### src/rtl/master_out_port.sv
// Serial bus master port: accepts one client request at a time and shifts
// it onto the bus LSB first. The address frame is 12 bits, with 8 data bits
// alongside it. Each extra write-burst beat is sent as an 8-bit data frame.
module master_out_port (
    input  logic        clk,
    input  logic        reset,
    input  logic        req_valid,
    output logic        req_ready,
    input  logic        req_write,
    input  logic [11:0] req_address,
    input  logic [7:0]  req_data,
    input  logic [12:0] req_burst,
    input  logic        wdata_valid,
    input  logic [7:0]  wdata,
    output logic        wdata_ready,
    input  logic        slave_ready,
    output logic        master_valid,
    output logic        tx_address,
    output logic        tx_data,
    output logic        read_en,
    output logic        write_en,
    output logic [12:0] burst,
    output logic        busy,
    output logic        done
);

    typedef enum logic [2:0] {
        IDLE,
        REQ,
        ADDR_SHIFT,
        BEAT_WAIT,
        BEAT_REQ,
        BEAT_SHIFT
    } state_t;

    localparam logic [3:0] ADDR_LAST_BIT = 4'd11;
    localparam logic [3:0] DATA_LAST_BIT = 4'd7;

    state_t      r_state;
    state_t      w_next_state;
    logic [11:0] r_addr;
    logic [7:0]  r_data;
    logic [12:0] r_burst;
    logic [11:0] r_beat_cnt;
    logic [3:0]  r_bit_cnt;
    logic        r_read_en;
    logic        r_write_en;
    logic        r_done;
    logic        w_enter_idle;

    // State register; reset aborts any transfer in flight.
    // NOTE: sequential state uses non-blocking (<=) so every register samples pre-edge values.
    always_ff @(posedge clk or posedge reset) begin
        if (reset) r_state <= IDLE;
        else       r_state <= w_next_state;
    end

    // Next-state decode and bus-facing outputs.
    // NOTE: every output of this block gets a default first, so no path can infer a latch.
    always_comb begin
        w_next_state = r_state;
        master_valid = 1'b0;
        wdata_ready  = 1'b0;
        tx_address   = 1'b0;
        tx_data      = 1'b0;
        case (r_state)
            IDLE: begin
                if (req_valid) w_next_state = REQ;
            end
            REQ: begin
                master_valid = 1'b1;
                tx_address   = r_addr[0];
                tx_data      = r_write_en & r_data[0];
                if (slave_ready) w_next_state = ADDR_SHIFT;
            end
            ADDR_SHIFT: begin
                tx_address = r_addr[0];
                tx_data    = (r_write_en && r_bit_cnt <= DATA_LAST_BIT) ? r_data[0] : 1'b0;
                if (r_bit_cnt == ADDR_LAST_BIT) begin
                    // Read bursts need no further frames: the slave walks the addresses.
                    if (r_beat_cnt == 12'd0 || !r_write_en) w_next_state = IDLE;
                    else                                     w_next_state = BEAT_WAIT;
                end
            end
            BEAT_WAIT: begin
                wdata_ready = 1'b1;
                if (wdata_valid) w_next_state = BEAT_REQ;
            end
            BEAT_REQ: begin
                master_valid = 1'b1;
                tx_data      = r_data[0];
                if (slave_ready) w_next_state = BEAT_SHIFT;
            end
            BEAT_SHIFT: begin
                tx_data = r_data[0];
                if (r_bit_cnt == DATA_LAST_BIT) begin
                    if (r_beat_cnt == 12'd0) w_next_state = IDLE;
                    else                     w_next_state = BEAT_WAIT;
                end
            end
            default: w_next_state = IDLE;
        endcase
    end

    assign w_enter_idle = (r_state != IDLE) && (w_next_state == IDLE);

    // Capture the request, shift frames out, and count bits and beats.
    always_ff @(posedge clk or posedge reset) begin
        if (reset) begin
            r_addr     <= '0;
            r_data     <= '0;
            r_burst    <= '0;
            r_beat_cnt <= '0;
            r_bit_cnt  <= '0;
            r_read_en  <= 1'b0;
            r_write_en <= 1'b0;
            r_done     <= 1'b0;
        end else begin
            r_done <= w_enter_idle;
            case (r_state)
                IDLE: begin
                    if (req_valid) begin
                        r_addr     <= req_address;
                        r_data     <= req_data;
                        r_burst    <= req_burst;
                        r_write_en <= req_write;
                        r_read_en  <= ~req_write;
                        r_beat_cnt <= req_burst[0] ? req_burst[12:1] : 12'd0;
                        r_bit_cnt  <= '0;
                    end
                end
                REQ: begin
                    if (slave_ready) begin
                        r_addr    <= {1'b0, r_addr[11:1]};
                        r_data    <= {1'b0, r_data[7:1]};
                        r_bit_cnt <= 4'd1;
                    end
                end
                ADDR_SHIFT: begin
                    r_addr <= {1'b0, r_addr[11:1]};
                    r_data <= {1'b0, r_data[7:1]};
                    if (r_bit_cnt < ADDR_LAST_BIT) r_bit_cnt <= r_bit_cnt + 4'd1;
                end
                BEAT_WAIT: begin
                    if (wdata_valid) begin
                        r_data <= wdata;
                        if (r_beat_cnt != 12'd0) r_beat_cnt <= r_beat_cnt - 12'd1;
                    end
                end
                BEAT_REQ: begin
                    if (slave_ready) begin
                        r_data    <= {1'b0, r_data[7:1]};
                        r_bit_cnt <= 4'd1;
                    end
                end
                BEAT_SHIFT: begin
                    r_data <= {1'b0, r_data[7:1]};
                    if (r_bit_cnt < DATA_LAST_BIT) r_bit_cnt <= r_bit_cnt + 4'd1;
                end
                default: ;
            endcase
            // Transfer type is only meaningful while a transaction is open.
            if (w_enter_idle) begin
                r_read_en  <= 1'b0;
                r_write_en <= 1'b0;
            end
        end
    end

    // While reset is held the port must not advertise readiness.
    assign req_ready = (r_state == IDLE) && !reset;
    assign busy      = (r_state != IDLE);
    assign read_en   = r_read_en;
    assign write_en  = r_write_en;
    assign burst     = r_burst;
    assign done      = r_done;

endmodule

### config.mk
export PLATFORM = ihp-sg13g2
export DESIGN_NAME = master_out_port
export DESIGN_NICKNAME = d
export VERILOG_FILES = /design/src/rtl/master_out_port.sv
export SDC_FILE = /design/constraint.sdc
export NUM_CORES = 1
export LEC_CHECK = 0
export ABC_AREA = 0
export BUFFER_PORTS_ARGS = -buffer_cell sg13g2_buf_2
export CAP_MARGIN = 10
export CORE_UTILIZATION = 25
export CTS_CLUSTER_SIZE = 6
export DETAILED_ROUTE_END_ITERATION = 8
export GPL_TIMING_DRIVEN = 0
export MAX_ROUTING_LAYER = Metal4
export SLEW_MARGIN = 40
export SYNTH_ARGS = -nofsm -noshare
export SYNTH_HDL_FRONTEND = slang
export SYNTH_SLANG_ARGS = --single-unit
### constraint.sdc
create_clock -name clk -period 3.9 [get_ports clk]
set_input_delay 0.78 -clock clk [delete_from_list [all_inputs] [get_ports clk]]
set_output_delay 0.78 -clock clk [all_outputs]
set_load 0.01 [all_outputs]
==> results of run 1 <==
==> through the flow <==
| stage | worst slack (ns) | std cells | power, W | utilization, % |
|---|---|---|---|---|
| finish | 1.44 | 442 | 0.00278 | 30.0 |
| global route | 1.28 | 442 | 0.00296 | 30.0 |
| CTS | 1.42 | 442 | 0.00280 | 30.0 |
| detailed placement | 1.63 | 432 | 0.00248 | 29.0 |
| global placement | 1.41 | 403 | 0.00240 | 28.1 |
| floorplan | 1.95 | 335 | 0.00211 | - |
==> worst max-delay path, stage by stage (launching register included) <==
cell      delay (ns)
dfrbpq_1        0.22
buf_8           0.10
buf_1           0.18
nand3b_1        0.13
buf_2           0.11
buf_1           0.15
inv_1           0.16
buf_2           0.13
buf_1           0.17
buf_2           0.14
==> logic make-up after synthesis <==
group	count (synthesis)	share of synthesized area [%]
AO/OA/AOI/OAI	104	18.3
multiplexers	51	15.7
buffers and inverters	31	4.91
AND/OR/NAND/NOR	93	14.9
flip-flops	55	45.9
XOR/XNOR	1	0.247
==> area by class of cell <==
| class | instances | area (µm²) |
|---|---|---|
| Clock buffer | 9 | 212 |
| Fill cell | 1550 | 16200 |
| Clock inverter | 1 | 5.44 |
| Timing Repair Buffer | 97 | 827 |
| Multi-Input combinational cell | 249 | 2890 |
| Inverter | 11 | 61.7 |
| Sequential cell | 55 | 2690 |
| Buffer | 20 | 227 |
==> synthesized netlist by cell type (all sizes together), types with 2 or more instances <==
master | n | share of area [%]
nand3b | 4 | 0.86
a22oi | 29 | 5.4
nand2b | 8 | 1.2
inv | 11 | 1.0
nor2b | 9 | 1.4
nor4 | 2 | 0.74
nand4 | 2 | 0.37
a221oi | 3 | 0.74
mux2 | 51 | 16
a21oi | 20 | 3.1
o21ai | 34 | 5.2
or2 | 2 | 0.31
nand3 | 15 | 2.3
dfrbpq | 55 | 46
or4 | 2 | 0.52
nand2 | 15 | 2.0
buf | 20 | 3.9
and2 | 6 | 0.96
nor2 | 16 | 2.0
a21o | 18 | 3.9
nor3 | 9 | 1.5
==> worst paths after layout <==
| check | end | slack [ns] | cells after the start |
|---|---|---|---|
| setup / recovery | wdata_ready | 1.44 | 9 |
| hold / removal | r_addr[11] | 0.29 | 2 |
| setup reg to reg | burst[9] | 2.11 | 9 |
| hold reg to reg | r_addr[11] | 0.29 | 2 |
| max in group asynchronous | r_beat_cnt[3] | 2.36 | 5 |
| min in group asynchronous | r_addr[2] | 1.12 | 4 |
==> power by group through the flow <==
stage               Combinational (W)  Sequential [W]  Clock [W]
finish                        0.00119         0.00128   0.000318
global route                  0.00131         0.00130   0.000349
CTS                           0.00120         0.00128   0.000324
detailed placement            0.00119         0.00128          0
global placement              0.00112         0.00128          0
floorplan                    0.000846         0.00127          0
==> sequential cells by signal, indices dropped and copies added (netlist names) <==
signal      flops
burst          13
done            1
r_addr         12
r_beat_cnt     12
r_bit_cnt       4
r_data          8
r_state         3
read_en         1
write_en        1
==> layer usage <==
layer / vias to the layer above / GRT usage, % / wire length (µm)
Metal5: - / - / 0
Metal4: 0 / 0.0752 / 389
Metal3: 84 / 8.10 / 6070
Metal2: 1347 / 13.3 / 7110
Metal1: 1493 / - / -
==> out/qor.yml, run 1 <==
routing:
  routed_wirelength_um: 13600
  route.detailed.drc: 0
  drt_pre_antenna_iters: 4
  via_per_inst: 6.62
  ant_nets: 0
  first_iter_violations: 174
  vias: 2924
  routedWlPerCell_um: 30.7
floorplanning:
  die_y_um: 188
  die_w_um: 188
  row_count: 40
  die-area_um2: 35500
  io_pins: 69
  nWellTaps: 0
  core_um2: 23100
  start_util_pct: 25.5
global_routing:
  grt_max_degree: 9
  antenna_found_initial: 0
  grtUsageTotal_pct: 7.25
  grt_pass1_vias: 3124
  gr-total-overflow: 0
  grt_first_pass_wirelength_um: 21300
worst_setup_path:
  path_max_fanout: 8
  r2r_start: "r_state[0]"
  critical_path_arrival_ns: 1.68
  crit_start: "r_state[0]"
  end_kind: "output port"
  setup.worst_path.start_class: "register"
  required_ns: 3.12
  crit_type: "reg -> out"
sta:
  worstMarginPinSlew_ns: 0.306
  grt_setup_unrepaired: "false"
  drv_fanout: 0
  fin_skew_ns: 0.00446
  setup_tns_ns: 0
  finalSetupViolations: 0
  slew_violations: 0
  fin_crit_ns: 2.46
  max_freq_ghz: 0.407
  fin_hold_ws_ns: 0.288
  finalCritPeriodShare_pct: 63.0
  hold_viol: 0
  maxSlewHeadroom_pct: 87.8
synthesis:
  synth_cell_types: 34
  syn_nets: 382
  ys_warn_count: 1
  seq_area_frac_synth_pct: 45.9
  avgSynthCellArea_um2: 17.5
  ys.flop_type: "dfrbpq_1"
  synthCells: 335
  ys_ff_latch: 55
  syn_area_um2: 5880
min_path:
  hold_path_class: "reg -> reg"
  worst_hold_startpoint: "r_addr[11]"
placement:
  place.gp.congestion: 0.621
  hpwl_um: 10700
  placed_area_um2: 6700
  port_buffers: 68
clock_tree:
  cts_tree: "built"
  clkTransAtPathRegs_ns: 0.04
  cts.path.max_buffers: 2
  clkLatencyLatePin_ns: 0.18
  cts_setup_buffers: 0
  hold_buffers: 0
  cts_resized: 0
  htreeDepth: 3
  cts_buffers: 9
  cts.sinks: 55
  cts-root-buf: "buf_8"
flow_run:
  maxCapViolCount: 0
layout:
  design_area_um2: 6920
  final_cell_mix: "buf_2, dfrbpq_1, mux2_1, buf_1, o21ai_1"
  area_delta_synth_final_pct: 17.8
  drive_gt1_share_pct: 22.4
  fin_nets: 490
  layout_commonest_cell: "buf_2"
  diodes: 0
run_status:
  status: "finished, final reports clean"
power_and_ir_drop:
  p_leak_nw: 1040
  power_frac_clock_pct: 11.4
  p_per_area_nw_per_um2: 402
  power_frac_seq_pct: 45.9
  p_comb_share_pct: 42.7
  netSwitchingFraction_pct: 30.3
  internal-power_w: 0.00194
  ir_drop_uv: 6320
  switching_power_w: 0.000842
No activity file was read; power rests on OpenSTA's default activity.
==> inputs of run 2 (changes only) <==
clock period = 2.25 ns   (was 3.9 ns; I/O delays follow)
==> out/qor.yml, run 2 (synthesis results as in run 1) <==
run_status:
  status: "finished, final reports clean"  # unchanged
placement:
  place.gp.congestion: 0.621  # unchanged
  post-place-ws_ns: 0.315  # was 1.63 ns
  hpwl_um: 10700  # unchanged
  port_buffers: 68  # unchanged
clock_tree:
  clkLatencyLatePin_ns: 0.18  # about the same
  cts-root-buf: "buf_8"  # unchanged
  cts_setup_buffers: 0  # unchanged
  cts_tree: "built"  # unchanged
  cts_buffers: 9  # unchanged
  cts.sinks: 55  # unchanged
  cts.path.max_buffers: 2  # unchanged
  hold_buffers: 0  # unchanged
  htreeDepth: 3  # unchanged
  clkTransAtPathRegs_ns: 0.04  # about the same
sta:
  max_freq_ghz: 0.475
  finalSetupViolations: 0  # unchanged
  fin_skew_ns: 0.00446  # about the same
  grt_setup_unrepaired: "false"  # unchanged
  finalCritPeriodShare_pct: 93.6
  fin_crit_ns: 2.10
  slew_violations: 0  # unchanged
  drv_fanout: 0  # unchanged
  setup_tns_ns: 0  # unchanged
  fin_ws_ns: 0.145  # was 1.44 ns
  maxSlewHeadroom_pct: 87.8  # about the same
  hold_viol: 0  # unchanged
  worstMarginPinSlew_ns: 0.305  # was 0.306 ns
worst_setup_path:
  path_max_fanout: 8  # unchanged
  required_ns: 1.80  # was 3.12 ns
  end_kind: "output port"  # unchanged
  crit_type: "reg -> out"  # unchanged
  critical_path_arrival_ns: 1.65  # was 1.68 ns
  setup.worst_path.start_class: "register"  # unchanged
floorplanning:
  start_util_pct: 25.5  # unchanged
  die_y_um: 188  # unchanged
  io_pins: 69  # unchanged
  row_count: 40  # unchanged
  nWellTaps: 0  # unchanged
  die-area_um2: 35500  # unchanged
  die_w_um: 188  # unchanged
  core_um2: 23100  # unchanged
routing:
  routedWlPerCell_um: 30.8  # was 30.7 µm
  ant_nets: 0  # unchanged
  first_iter_violations: 175  # was 174
  drt_pre_antenna_iters: 4  # unchanged
  vias: 2928  # was 2924
  via_per_inst: 6.62  # about the same
  routed_wirelength_um: 13600  # about the same
  route.detailed.drc: 0  # unchanged
layout:
  area_delta_synth_final_pct: 17.8  # about the same
  utilization_pct: 30.0  # about the same
  drive_gt1_share_pct: 22.9  # was 22.4%
  fin_nets: 490  # unchanged
  final_cell_mix: "buf_2, dfrbpq_1, mux2_1, buf_1, o21ai_1"  # unchanged
  largest_reg_flops: 13  # unchanged
  layout_commonest_cell: "buf_2"  # unchanged
  diodes: 0  # unchanged
power_and_ir_drop:
  p_per_area_nw_per_um2: 697  # was 402 nW/µm²
  p_total_w: 0.00483  # was 0.00278 W
  ir_drop_uv: 11000  # was 6320 µV
  p_leak_nw: 1040  # about the same
global_routing:
  use_metal2_pct: 13.3  # unchanged
  metal3_usage_pct: 8.10  # unchanged
  gr-total-overflow: 0  # unchanged
  antenna_found_initial: 0  # unchanged
  grt_max_degree: 9  # unchanged
  grt_first_pass_wirelength_um: 21300  # unchanged
  grt_util_metal4_pct: 0.0752  # unchanged
  grt_pass1_vias: 3124  # unchanged
  grt.busiest_layer: "Metal2"  # unchanged
  grtUsageTotal_pct: 7.25  # unchanged
min_path:
  hold_path_class: "reg -> reg"  # unchanged
flow_run:
  maxCapViolCount: 0  # unchanged
==> run 2: changes by cell type in the layout (fill, tap and decap cells not counted) <==
cell and change:
buf_1 -1, buf_2 +1, inv_1 -1, inv_2 +1
==> run 2: cell type report <==
cell class	count	area, µm²
timing repair buffer	97	829
fill	1548	16200
clock inverter	1	5.44
sequential	55	2690
clock buffer	9	212
buffer	20	227
inverter	11	63.5
multi-input combinational	249	2890
==> run 2: stage by stage <==
step / std cells / instance area, µm² / hold slack [ns]
2_1_floorplan: 335 / 5880 / 0.262
3_3_place_gp: 403 / 6490 / 0.278
3_5_place_dp: 432 / 6700 / 0.280
4_1_cts: 442 / 6920 / 0.290
5_1_grt: 442 / 6930 / 0.314
6_report: 442 / 6930 / 0.287
==> run 2: worst max-delay path, cell delays in order, from the launching register on <==
cell      delay [ns]
dfrbpq_1        0.18
buf_4           0.08
buf_1           0.17
buf_4           0.15
buf_1           0.17
buf_1           0.15
buf_1           0.22
or2_1           0.13
o21ai_1         0.05
and2_1          0.09
buf_2           0.08
==> run 2: timing repair <==
item / 4_1_cts / 5_1_grt
setup endpoints to repair: 0 / 2
hold endpoints to repair: 0 / 0
gates resized for setup: 0 / 2
==> run 2: final timing paths <==
check | startpoint | cells past startpoint | slack, ns | end
worst min register to register | r_addr[11] | 2 | 0.29 | r_addr[11]
worst max-delay path | r_state[1] | 10 | 0.15 | tx_data
max in group asynchronous | reset | 5 | 1.02 | r_beat_cnt[3]
min in group asynchronous | reset | 4 | 0.79 | r_addr[2]
worst max register to register | r_state[0] | 9 | 0.46 | burst[9]
worst min-delay path | r_addr[11] | 2 | 0.29 | r_addr[11]
==> run 2: layer usage <==
layer	wire length (µm)	up-vias
Metal4	375	0
Metal2	7150	1354
Metal5	0	-
Metal3	6080	81
Metal1	-	1493
==> run 2: power breakdown <==
| part | internal [W] | switching [W] |
|---|---|---|
| Clock | 0.000296 | 0.000254 |
| Sequential | 0.00199 | 0.000220 |
| Combinational | 0.00107 | 0.000992 |
